==> src/rtl/seq_multiword_addsub.sv <==
// Multi-word adder/subtractor: one 32-bit limb per clock, LSB limb first,
// carry chained between limbs through a single flop.
//
// state | meaning
// ------+----------------------------------------------------------
// IDLE  | waiting for start, ready=1
// RUN   | processing limb idx_q, one limb per cycle
// DONE  | result valid, done=1 and ready=1 for one cycle
module seq_multiword_addsub #(
  parameter int LIMBS = 2,
  localparam int W = 32 * LIMBS
) (
  input  logic         clk,
  input  logic         reset_n,
  input  logic         start,
  output logic         ready,
  input  logic         sub,
  input  logic [W-1:0] a,
  input  logic [W-1:0] b,
  input  logic         cin,
  output logic [W-1:0] y,
  output logic         cout,
  output logic         ovf,
  output logic         done
);

  localparam int IW = (LIMBS > 1) ? $clog2(LIMBS) : 1;

  typedef enum logic [1:0] {
    IDLE = 2'd0,
    RUN  = 2'd1,
    DONE = 2'd2
  } state_t;

  state_t        state_q, state_d;
  logic [W-1:0]  a_q, a_d;
  logic [W-1:0]  b_q, b_d;
  logic          carry_q, carry_d;
  logic [IW-1:0] idx_q, idx_d;
  logic [W-1:0]  y_q, y_d;
  logic          cout_q, cout_d;
  logic          ovf_q, ovf_d;

  logic [31:0]   a_limb;
  logic [31:0]   b_limb;
  logic [32:0]   sum;
  logic          last_limb;
  logic          carry_into_msb;

  always_ff @(posedge clk) begin
    if (!reset_n) begin
      state_q <= IDLE;
      a_q     <= '0;
      b_q     <= '0;
      carry_q <= 1'b0;
      idx_q   <= '0;
      y_q     <= '0;
      cout_q  <= 1'b0;
      ovf_q   <= 1'b0;
    end else begin
      state_q <= state_d;
      a_q     <= a_d;
      b_q     <= b_d;
      carry_q <= carry_d;
      idx_q   <= idx_d;
      y_q     <= y_d;
      cout_q  <= cout_d;
      ovf_q   <= ovf_d;
    end
  end

  // Single 32-bit add; b_q is already inverted for subtract.
  always_comb begin
    a_limb         = a_q[32*idx_q +: 32];
    b_limb         = b_q[32*idx_q +: 32];
    sum            = {1'b0, a_limb} + {1'b0, b_limb} + {32'd0, carry_q};
    last_limb      = (idx_q == IW'(LIMBS - 1));
    carry_into_msb = a_limb[31] ^ b_limb[31] ^ sum[31];
  end

  always_comb begin
    state_d = state_q;
    a_d     = a_q;
    b_d     = b_q;
    carry_d = carry_q;
    idx_d   = idx_q;
    y_d     = y_q;
    cout_d  = cout_q;
    ovf_d   = ovf_q;

    case (state_q)
      IDLE: begin
        if (start) begin
          a_d     = a;
          b_d     = sub ? ~b : b;
          carry_d = cin ^ sub;
          idx_d   = '0;
          state_d = RUN;
        end
      end

      RUN: begin
        y_d[32*idx_q +: 32] = sum[31:0];
        carry_d             = sum[32];
        if (last_limb) begin
          cout_d  = sum[32];
          ovf_d   = carry_into_msb ^ sum[32];
          idx_d   = '0;
          state_d = DONE;
        end else begin
          idx_d = idx_q + 1'b1;
        end
      end

      DONE: begin
        // A start here chains straight into the next operation.
        if (start) begin
          a_d     = a;
          b_d     = sub ? ~b : b;
          carry_d = cin ^ sub;
          idx_d   = '0;
          state_d = RUN;
        end else begin
          state_d = IDLE;
        end
      end

      default: state_d = IDLE;
    endcase
  end

  assign y     = y_q;
  assign cout  = cout_q;
  assign ovf   = ovf_q;
  assign ready = (state_q != RUN);
  assign done  = (state_q == DONE);

endmodule

==> config.mk <==
export PLATFORM = ihp-sg13g2
export DESIGN_NAME = seq_multiword_addsub
export DESIGN_NICKNAME = d
export VERILOG_FILES = /design/src/rtl/seq_multiword_addsub.sv
export SDC_FILE = /design/constraint.sdc
export NUM_CORES = 1
export LEC_CHECK = 0
export ABC_AREA = 1
export BUFFER_PORTS_ARGS = -buffer_cell sg13g2_buf_2
export CORE_MARGIN = 20
export CORE_UTILIZATION = 57
export DETAILED_ROUTE_END_ITERATION = 8
export PLACE_DENSITY = 0.83
export SYNTH_ARGS = -nofsm -noshare
export SYNTH_HDL_FRONTEND = slang
export SYNTH_SLANG_ARGS = --single-unit
==> constraint.sdc <==
create_clock -name clk -period 2.87 [get_ports clk]
set_clock_uncertainty 0.2 [all_clocks]
set_input_delay 0.7175 -clock clk [delete_from_list [all_inputs] [get_ports clk]]
set_output_delay 0.7175 -clock clk [all_outputs]
set_load 0.02 [all_outputs]
==> run_results.csv, run 1 <==
group,metric,value,unit
outcome,status,"finished with violations",
outcome,failed_checks,"max-fanout violations",
logic_synthesis,synth-compound-area-share,0.225,
routing,vias_per_cell,5.37,
power_and_ir_drop,power.total,7.69,mW
power_and_ir_drop,power_frac_clock,0.326,
power_and_ir_drop,p_int,6.08,mW
placed_design,portBuffers,200,
logic_synthesis,synth-simple-area-share,0.123,
run,max_cap_violations,0,
clock_network,cts_tree,"built",
clock_network,root_buffer,"buf_8",
global_route,grt_overflow_total,0,
worst_setup_path,critPathMaxFanout,7,
worst_setup_path,crit_required,2.93,ns
routing,drtIter0Drc,403,
floorplan,die_w,223,um
cells_and_area,area_growth,27.5,%
routing,wire_per_inst,23.3,um
power_and_ir_drop,switching_share,0.209,
floorplan,nWellTaps,0,
global_route,grt_pass1_wl,63000,um
min_path,hp-class,"reg2reg",
sta,fin_hold_ws,0.0894,ns
logic_synthesis,synthesis.area,19100,um2
clock_network,clock_sinks,198,
power_and_ir_drop,switchingPower,1.61,mW
worst_setup_path,critPathMostFrequentCell,"nand2_2",
sta,setup_violations,0,
sta,worst_pin_slew,0.337,ns
power_and_ir_drop,powerDensity,316,nW/um2
worst_setup_path,crit_path_end_kind,"flip-flop",
worst_setup_path,reg2reg_from,"idx_q",
logic_synthesis,synth-seq-cells,198,
sta,hold_viol,0,
min_path,hold_depth,2,
power_and_ir_drop,ir_worst_vdd,0.00641,V
logic_synthesis,ys_seq_area_frac,0.507,
global_route,grt_pass1_vias,9717,
floorplan,die_area,49800,um2
cells_and_area,final_util,0.750,
sta,finalCritPeriodShare,0.988,
worst_setup_path,r2r_slack,0.04,ns
global_route,grt_max_degree,17,
power_and_ir_drop,power_frac_comb,0.143,
floorplan,rows,47,
clock_network,cts_buffers,49,
sta,rsz0062_at_grt,"yes",
logic_synthesis,synth_comb_area_leader,"compound AO/OA/AOI/OAI gates",
logic_synthesis,synth_xor_area_frac,0.0737,
worst_setup_path,critical_path_arrival,2.90,ns
sta,fmax,353,MHz
worst_setup_path,critPathLaunchType,"flip-flop",
clock_network,clkTransAtPathRegs,0.03,ns
placed_design,dpl_cell_area,22600,um2
global_route,antenna_found_initial,0,
power_and_ir_drop,power_frac_seq,0.532,
placed_design,gp_congestion,0.558,
cells_and_area,antenna_cells,0,
floorplan,io_pins,201,
clock_network,cts_hold_buffers,0,
logic_synthesis,ys_types,23,
floorplan,start_util,0.588,
logic_synthesis,muxShareOfSynthArea,0,
worst_setup_path,path_class,"reg2reg",
floorplan,chipHeight,223,um
floorplan,design.core.area,32500,um2
clock_network,cts_buffer_depth,3,
cells_and_area,drive_gt1_frac,0.173,
sta,layout_min_cycle_time,2.83,ns
routing,routed_wl,41100,um
worst_setup_path,worstRegToRegCells,33,
worst_setup_path,critPathCapture,"y[58]",
worst_setup_path,critical-path-max-stage-delay,0.21,ns
routing,dr_total_vias,9492,
clock_network,cts-htree-levels,5,
sta,fin_tns_setup,0,ns
cells_and_area,stdcell_area,24400,um2
routing,drtPass1Iterations,4,
placed_design,hpwlAfterDp,33000,um
sta,finalMaxSlewViolations,0,
logic_synthesis,ys_warn_count,1,
global_route,grtUsageTotal,0.110,
clock_network,clock_latency,0.39,ns
worst_setup_path,cp-startpoint,"idx_q",
sta,drv_fanout,1,
routing,drc,0,
logic_synthesis,syn_inst,1252,
logic_synthesis,syn_avg_cell_area,15.3,um2
power_and_ir_drop,cellLeakagePower,666,nW
cells_and_area,fin_nets,1897,
sta,relSlewSlack,0.866,
worst_setup_path,critPathSlowestCell,"dfrbpq_2",
worst_setup_path,r2r-end,"y[58]",
routing,ant_nets,0,
-- cells in the final DEF (no fill, tap or decap), drive strengths merged --
| cell | n |
|---|---|
| buf | 400 |
| o21ai | 256 |
| a21oi | 213 |
| tiehi | 198 |
| dfrbpq | 198 |
| nand2 | 125 |
| inv | 119 |
| xnor2 | 86 |
| nor2 | 71 |
| nand2b | 56 |
| nand3 | 14 |
| xor2 | 11 |
| nor2b | 10 |
| and2 | 4 |
| nor3 | 2 |
| a221oi | 2 |
| nand3b | 1 |
| and3 | 1 |
| a22oi | 1 |
-- layer usage --
layer | global-route usage | vias to the layer above | share of wire | wire length (um)
Metal5 | 0 | - | 0.0020 | 83
Metal3 | 0.189 | 191 | 0.47 | 19500
Metal4 | 0.00169 | 11 | 0.024 | 980
Metal2 | 0.254 | 4179 | 0.50 | 20600
Metal1 | - | 5111 | - | -
-- power groups by stage --
stage | combinational (mW) | clock [mW] | sequential [mW]
after floorplan | 0.686 | 0 | 4.13
after global placement | 1.03 | 0 | 4.11
after detailed placement | 1.06 | 0 | 4.12
after CTS | 1.07 | 2.52 | 4.09
after global routing | 1.23 | 2.64 | 4.11
final | 1.10 | 2.50 | 4.09
-- final cells by class --
| type | count | area, um2 |
|---|---|---|
| fillers | 1470 | 8120 |
| flip-flops and latches | 198 | 9700 |
| clock buffers | 49 | 1500 |
| multi-input cells | 853 | 8100 |
| inverters | 113 | 628 |
| clock inverters | 6 | 32.7 |
| tie cells | 198 | 1440 |
| repair buffers | 351 | 2970 |
-- synth_stat cells --
cell        n  area (um2)
xnor2_1    86        1250
nand2_1    89         646
xor2_1     11         160
nand3b_1    1        12.7
nor2_1     71         515
nand3_1    14         127
dfrbpq_1  198        9700
tiehi       1        7.26
a221oi_1    2        29.0
nor2b_1    10        90.7
buf_1      78         566
and2_1      4        36.3
nand2_2    36         392
and3_1      1        12.7
inv_1     112         610
a21oi_1   213        1930
buf_2       7        63.5
o21ai_1   256        2320
a22oi_1     1        10.8
nor3_1      2        18.1
inv_8       1        18.1
nand2b_1   56         508
buf_16      2        90.7
-- registers in the layout, summed over array words and instances (netlist names) --
name / flops
carry_q: 1
b_q: 64
state_q: 2
ovf: 1
cout: 1
a_q: 64
idx_q: 1
y: 64
-- worst min-delay path by stage --
stage,slack [ns],startpoint,to
floorplan,0.07,a_q[2],a_q[2]
finish,0.09,a_q[10],a_q[10]
CTS,0.09,a_q[10],a_q[10]
global placement,0.08,a_q[19],a_q[19]
detailed placement,0.08,a_q[10],a_q[10]
global route,0.11,a_q[31],a_q[31]
-- what timing repair did --
item | CTS | global route
gates resized for setup | 0 | 18
setup endpoints to repair | 3 | 23
setup buffers | 1 | 22
pin swaps | 1 | 11
-- worst max-delay path, delay by kind of cell, from the launching register on --
kind	cells	cell delay, ns
flops	1	0.21
buf+inv	1	0.10
simple gates	29	1.83
xor+xnor	1	0.15
compound gates	2	0.22
-- per-stage QoR --
step	setup slack, ns	instances
after floorplan	0.322	1449
after global placement	0.186	1690
after detailed placement	0.0116	1690
after CTS	0.00814	1746
after global routing	-0.123	1768
final	0.0355	1768
-- cell families (layout without fill, tap and decap cells) --
kind of cell    Yosys count  after routing
buf+inv                 200            519
flops                   198            198
simple gates            284            284
xor+xnor                 97             97
compound gates          472            472
other cells               1            198
Power figures use the tool's default switching activity.
==> run 2: changes to the inputs <==
==> constraint.sdc (replaced) <==
create_clock -name clk -period 2.87 [get_ports clk]
set_clock_uncertainty 0.2 [all_clocks]
set_input_delay 0.287 -clock clk [delete_from_list [all_inputs] [get_ports clk]]
set_output_delay 0.287 -clock clk [all_outputs]
set_load 0.02 [all_outputs]
==> run_results.csv, run 2 (same netlist as run 1, synthesis figures left out) <==
group,metric,value,unit
min_path,hp-class,"reg2reg",
power_and_ir_drop,switchingPower,1.67,mW
floorplan,die_area,49800,um2
cells_and_area,drive_gt1_frac,0.163,
routing,ant_nets,0,
placed_design,dpl.cell_count,1684,
sta,layout_min_cycle_time,2.80,ns
floorplan,rows,47,
placed_design,dpl_cell_area,22600,um2
routing,drtPass1Iterations,5,
global_route,grt_pass1_vias,10400,
cells_and_area,fin_nets,2020,
worst_setup_path,critical_path_arrival,2.85,ns
sta,drv_fanout,1,
worst_setup_path,critical-path-max-stage-delay,0.21,ns
routing,drc,0,
cells_and_area,antenna_cells,0,
power_and_ir_drop,ir_worst_vdd,0.00362,V
clock_network,cts-htree-levels,5,
placed_design,dp_worst_setup_slack,0.0435,ns
power_and_ir_drop,power_frac_comb,0.159,
sta,relSlewSlack,0.845,
power_and_ir_drop,p_int,6.17,mW
power_and_ir_drop,powerDensity,296,nW/um2
clock_network,cts_buffers,49,
sta,setup_slack,0.0693,ns
cells_and_area,final_common_cell,"o21ai_1",
power_and_ir_drop,cellLeakagePower,605,nW
clock_network,cts_buffer_depth,3,
power_and_ir_drop,switching_share,0.213,
cells_and_area,final_cell_mix,"256 x o21ai_1, 212 x a21oi_1, 209 x buf_2, 198 x tiehi, 197 x dfrbpq_1",
power_and_ir_drop,power_frac_seq,0.522,
clock_network,clock_latency,0.37,ns
sta,finalCritPeriodShare,0.976,
sta,hold_viol,0,
sta,setup_violations,0,
cells_and_area,fillers,1216,
sta,fin_tns_setup,0,ns
clock_network,clock_sinks,198,
routing,drtIter0Drc,628,
worst_setup_path,path_class,"reg2reg",
global_route,grtUsageTotal,0.125,
floorplan,nWellTaps,0,
global_route,antenna_found_initial,0,
cells_and_area,stdcell_area,26500,um2
global_route,grt_max_degree,17,
placed_design,gp_congestion,0.551,
clock_network,clkTransAtPathRegs,0.03,ns
placed_design,hpwlAfterDp,32600,um
floorplan,chipHeight,223,um
floorplan,design.core.area,32500,um2
routing,vias_per_cell,5.60,
placed_design,portBuffers,200,
worst_setup_path,crit_required,2.92,ns
sta,worst_pin_slew,0.390,ns
cells_and_area,area_growth,38.4,%
floorplan,io_pins,201,
sta,rsz0062_at_grt,"yes",
floorplan,die_w,223,um
cells_and_area,fin_cells,1891,
worst_setup_path,critPathMostFrequentCell,"nand2_2",
clock_network,root_buffer,"buf_8",
floorplan,start_util,0.588,
worst_setup_path,critPathMaxFanout,7,
routing,routed_wl,47600,um
routing,dr_total_vias,10600,
worst_setup_path,critPathLaunchType,"flip-flop",
routing,wire_per_inst,25.2,um
cells_and_area,multi_input_area,8100,um2
sta,finalMaxSlewViolations,0,
sta,fmax,357,MHz
power_and_ir_drop,power_frac_clock,0.319,
global_route,grt_overflow_total,0,
worst_setup_path,crit_path_end_kind,"flip-flop",
worst_setup_path,critPathSlowestCell,"dfrbpq_2",
outcome,failed_checks,"max-fanout violations",
sta,fin_hold_ws,0.0871,ns
clock_network,cts_tree,"built",
cells_and_area,seqCellArea,9700,um2
global_route,grt_pass1_wl,71000,um
run,max_cap_violations,0,
outcome,status,"finished with violations",
run 2: layer usage:
| layer | GRT usage | wire length (um) |
|---|---|---|
| Metal2 | 0.312 | 23500 |
| Metal3 | 0.195 | 21000 |
| Metal4 | 0.00694 | 2950 |
| Metal5 | 0 | 78 |
run 2: power groups by stage:
stage / clock [mW] / combinational [mW] / sequential (mW)
3_5_place_dp: 0 / 1.06 / 4.12
4_1_cts: 2.50 / 1.17 / 4.09
3_3_place_gp: 0 / 1.03 / 4.12
2_1_floorplan: 0 / 0.686 / 4.13
5_1_grt: 2.63 / 1.37 / 4.11
6_report: 2.51 / 1.24 / 4.09
run 2: stage by stage:
step	power (mW)	utilization
after global routing	8.10	0.814
after global placement	5.14	0.695
after CTS	7.76	0.807
after detailed placement	5.18	0.695
final	7.84	0.814
after floorplan	4.82	-
run 2: critical path: cells and delay by family, from the launching register on:
family          cells  cell delay, ns
compound gates      2            0.20
buf+inv             5            0.46
simple gates       27            1.59
flops               1            0.21
run 2: final timing paths:
| path | to | slack, ns | start | cells past startpoint |
|---|---|---|---|---|
| max | ovf | 0.07 | idx_q | 34 |
| min | a_q[2] | 0.09 | a_q[2] | 2 |
| max reg2reg | ovf | 0.07 | idx_q | 34 |
| min reg2reg | a_q[2] | 0.09 | a_q[2] | 2 |
run 2: what timing repair did:
| action | 4_1_cts | 5_1_grt |
|---|---|---|
| endpoints found under the hold margin | 129 | 0 |
| setup buffers | 0 | 22 |
| endpoints found under the setup margin | 0 | 25 |
| gates resized for setup | 0 | 19 |
| hold buffers | 130 | 0 |
run 2: final cells by class:
class | count | share of cell area
flip-flops and latches | 198 | 0.367
multi-input cells | 853 | 0.306
repair buffers | 474 | 0.191
clock buffers | 49 | 0.0569
tie cells | 198 | 0.0543
inverters | 113 | 0.0237
clock inverters | 6 | 0.00123
==> run 3: changes to the inputs <==
--- a/config.mk
+++ b/config.mk
@@ -7,10 +7,12 @@
 export LEC_CHECK = 0
 export ABC_AREA = 1
 export BUFFER_PORTS_ARGS = -buffer_cell sg13g2_buf_2
+export CAP_MARGIN = 20
 export CORE_MARGIN = 20
-export CORE_UTILIZATION = 57
+export CORE_UTILIZATION = 45
 export DETAILED_ROUTE_END_ITERATION = 8
-export PLACE_DENSITY = 0.83
+export PLACE_DENSITY = 0.67
 export SYNTH_ARGS = -nofsm -noshare
 export SYNTH_HDL_FRONTEND = slang
 export SYNTH_SLANG_ARGS = --single-unit
+export TNS_END_PERCENT = 30
==> run_results.csv, run 3 (same netlist as run 1, synthesis figures left out) <==
group,metric,value,unit
placed_design,dpl_cell_area,22600,um2
floorplan,start_util,0.463,
clock_network,cts-htree-levels,5,
clock_network,clock_sinks,198,
cells_and_area,seqCellArea,9700,um2
outcome,failed_checks,"max-fanout violations",
floorplan,design.core.area,41300,um2
routing,wl_metal4,1030,um
routing,vias_per_cell,5.23,
global_route,grt_max_degree,17,
placed_design,portBuffers,200,
run,max_cap_violations,0,
routing,drc,0,
cells_and_area,stdcell_area,26500,um2
outcome,status,"finished with violations",
worst_setup_path,critPathMaxFanout,8,
clock_network,cts_buffers,49,
global_route,grt_pass1_vias,10300,
worst_setup_path,crit_required,2.91,ns
min_path,hold_depth,3,
worst_setup_path,critPathSlowestCell,"xor2_1",
routing,wl_metal3,21200,um
cells_and_area,fillers,2118,
sta,layout_min_cycle_time,2.83,ns
sta,relSlewSlack,0.898,
worst_setup_path,critPathLaunchType,"flip-flop",
clock_network,cts_buffer_depth,3,
floorplan,io_pins,201,
sta,rsz0062_at_grt,"yes",
sta,drv_fanout,1,
floorplan,chipHeight,246,um
cells_and_area,multi_input_area,8090,um2
clock_network,clock_latency,0.37,ns
cells_and_area,antenna_cells,0,
routing,wire_per_inst,23.3,um
cells_and_area,drive_gt1_frac,0.161,
floorplan,nWellTaps,0,
routing,drtPass1Iterations,5,
placed_design,hpwlAfterDp,32900,um
routing,ant_nets,0,
sta,finalCritPeriodShare,0.986,
cells_and_area,area_growth,38.4,%
routing,metal2_length,22000,um
power_and_ir_drop,powerDensity,295,nW/um2
placed_design,gp_congestion,0.539,
global_route,grt_pass1_wl,67300,um
sta,hold_viol,0,
power_and_ir_drop,cellLeakagePower,1110,nW
sta,worst_pin_slew,0.256,ns
worst_setup_path,critPathMostFrequentCell,"nand2_2",
sta,finalMaxSlewViolations,0,
worst_setup_path,r2r_slack,0.04,ns
sta,fmax,353,MHz
routing,routed_wl,44300,um
worst_setup_path,crit_path_end_kind,"flip-flop",
cells_and_area,final_common_cell,"o21ai_1",
clock_network,cts_tree,"built",
worst_setup_path,critical-path-max-stage-delay,0.21,ns
floorplan,rows,53,
routing,dr_total_vias,9924,
floorplan,die_area,60600,um2
worst_setup_path,path_class,"reg2reg",
global_route,grtUsageTotal,0.0949,
sta,setup_violations,0,
clock_network,root_buffer,"buf_8",
cells_and_area,fin_nets,2026,
worst_setup_path,worstRegToRegCells,30,
floorplan,die_w,246,um
global_route,grt_overflow_total,0,
worst_setup_path,critical_path_arrival,2.87,ns
clock_network,clkTransAtPathRegs,0.03,ns
power_and_ir_drop,ir_worst_vdd,0.0109,V
power_and_ir_drop,power.total,7.81,mW
cells_and_area,final_cell_mix,"256 x o21ai_1, 213 x a21oi_1, 206 x buf_2, 198 x tiehi, 197 x dfrbpq_1",
global_route,antenna_found_initial,0,
routing,drtIter0Drc,457,
min_path,hp-class,"in2reg",
-- run 3: final timing paths --
check / start / to
hold reg to reg: a_q[46] / a_q[46]
setup / recovery: idx_q / y[46]
hold / removal: sub / b_q[54]
setup reg to reg: idx_q / y[46]
-- run 3: what timing repair did --
item	in CTS	in global routing
setup buffers	0	23
setup endpoints to repair	0	23
resized for setup	0	15
endpoints found under the hold margin	128	0
hold buffers	129	0
-- run 3: cell type report --
| class | instances | share of cell area |
|---|---|---|
| Timing Repair Buffer | 480 | 0.191 |
| Inverter | 113 | 0.0238 |
| Tie cell | 198 | 0.0543 |
| Multi-Input combinational cell | 853 | 0.306 |
| Clock inverter | 6 | 0.00123 |
| Sequential cell | 198 | 0.367 |
| Clock buffer | 49 | 0.0569 |
-- run 3: routing by layer --
layer | share of wire | vias to the layer above | track usage
Metal5 | 0.00047 | - | 0
Metal4 | 0.023 | 4 | 0.00179
Metal3 | 0.48 | 161 | 0.164
Metal2 | 0.50 | 4386 | 0.219
Metal1 | - | 5373 | -
-- run 3: power breakdown --
part	internal [mW]	switching, mW
Sequential	4.01	0.0771
Clock	1.66	0.854
Combinational	0.501	0.706
Total	6.17	1.64
-- run 3: through the flow --
| step | worst slack, ns | instances | util | setup TNS (ns) | hold slack [ns] |
|---|---|---|---|---|---|
| floorplan | 0.322 | 1449 | - | 0 | 0.0660 |
| global placement | 0.135 | 1690 | 0.548 | 0 | 0.0772 |
| detailed placement | 0.0365 | 1690 | 0.548 | 0 | 0.0802 |
| CTS | 0.0178 | 1874 | 0.636 | 0 | 0.00106 |
| global route | -0.138 | 1897 | 0.641 | -1.34 | 0.00283 |
| finish | 0.0407 | 1897 | 0.641 | 0 | 0.0230 |
-- run 3: worst max-delay path: cells and delay by family, from the launching register on --
family,cells,cell delay [ns]
buffers and inverters,10,0.71
AOI/OAI and AO/OA,2,0.25
DFF,1,0.20
xor gates and xnor gates,1,0.21
and+or+nand+nor,17,1.13
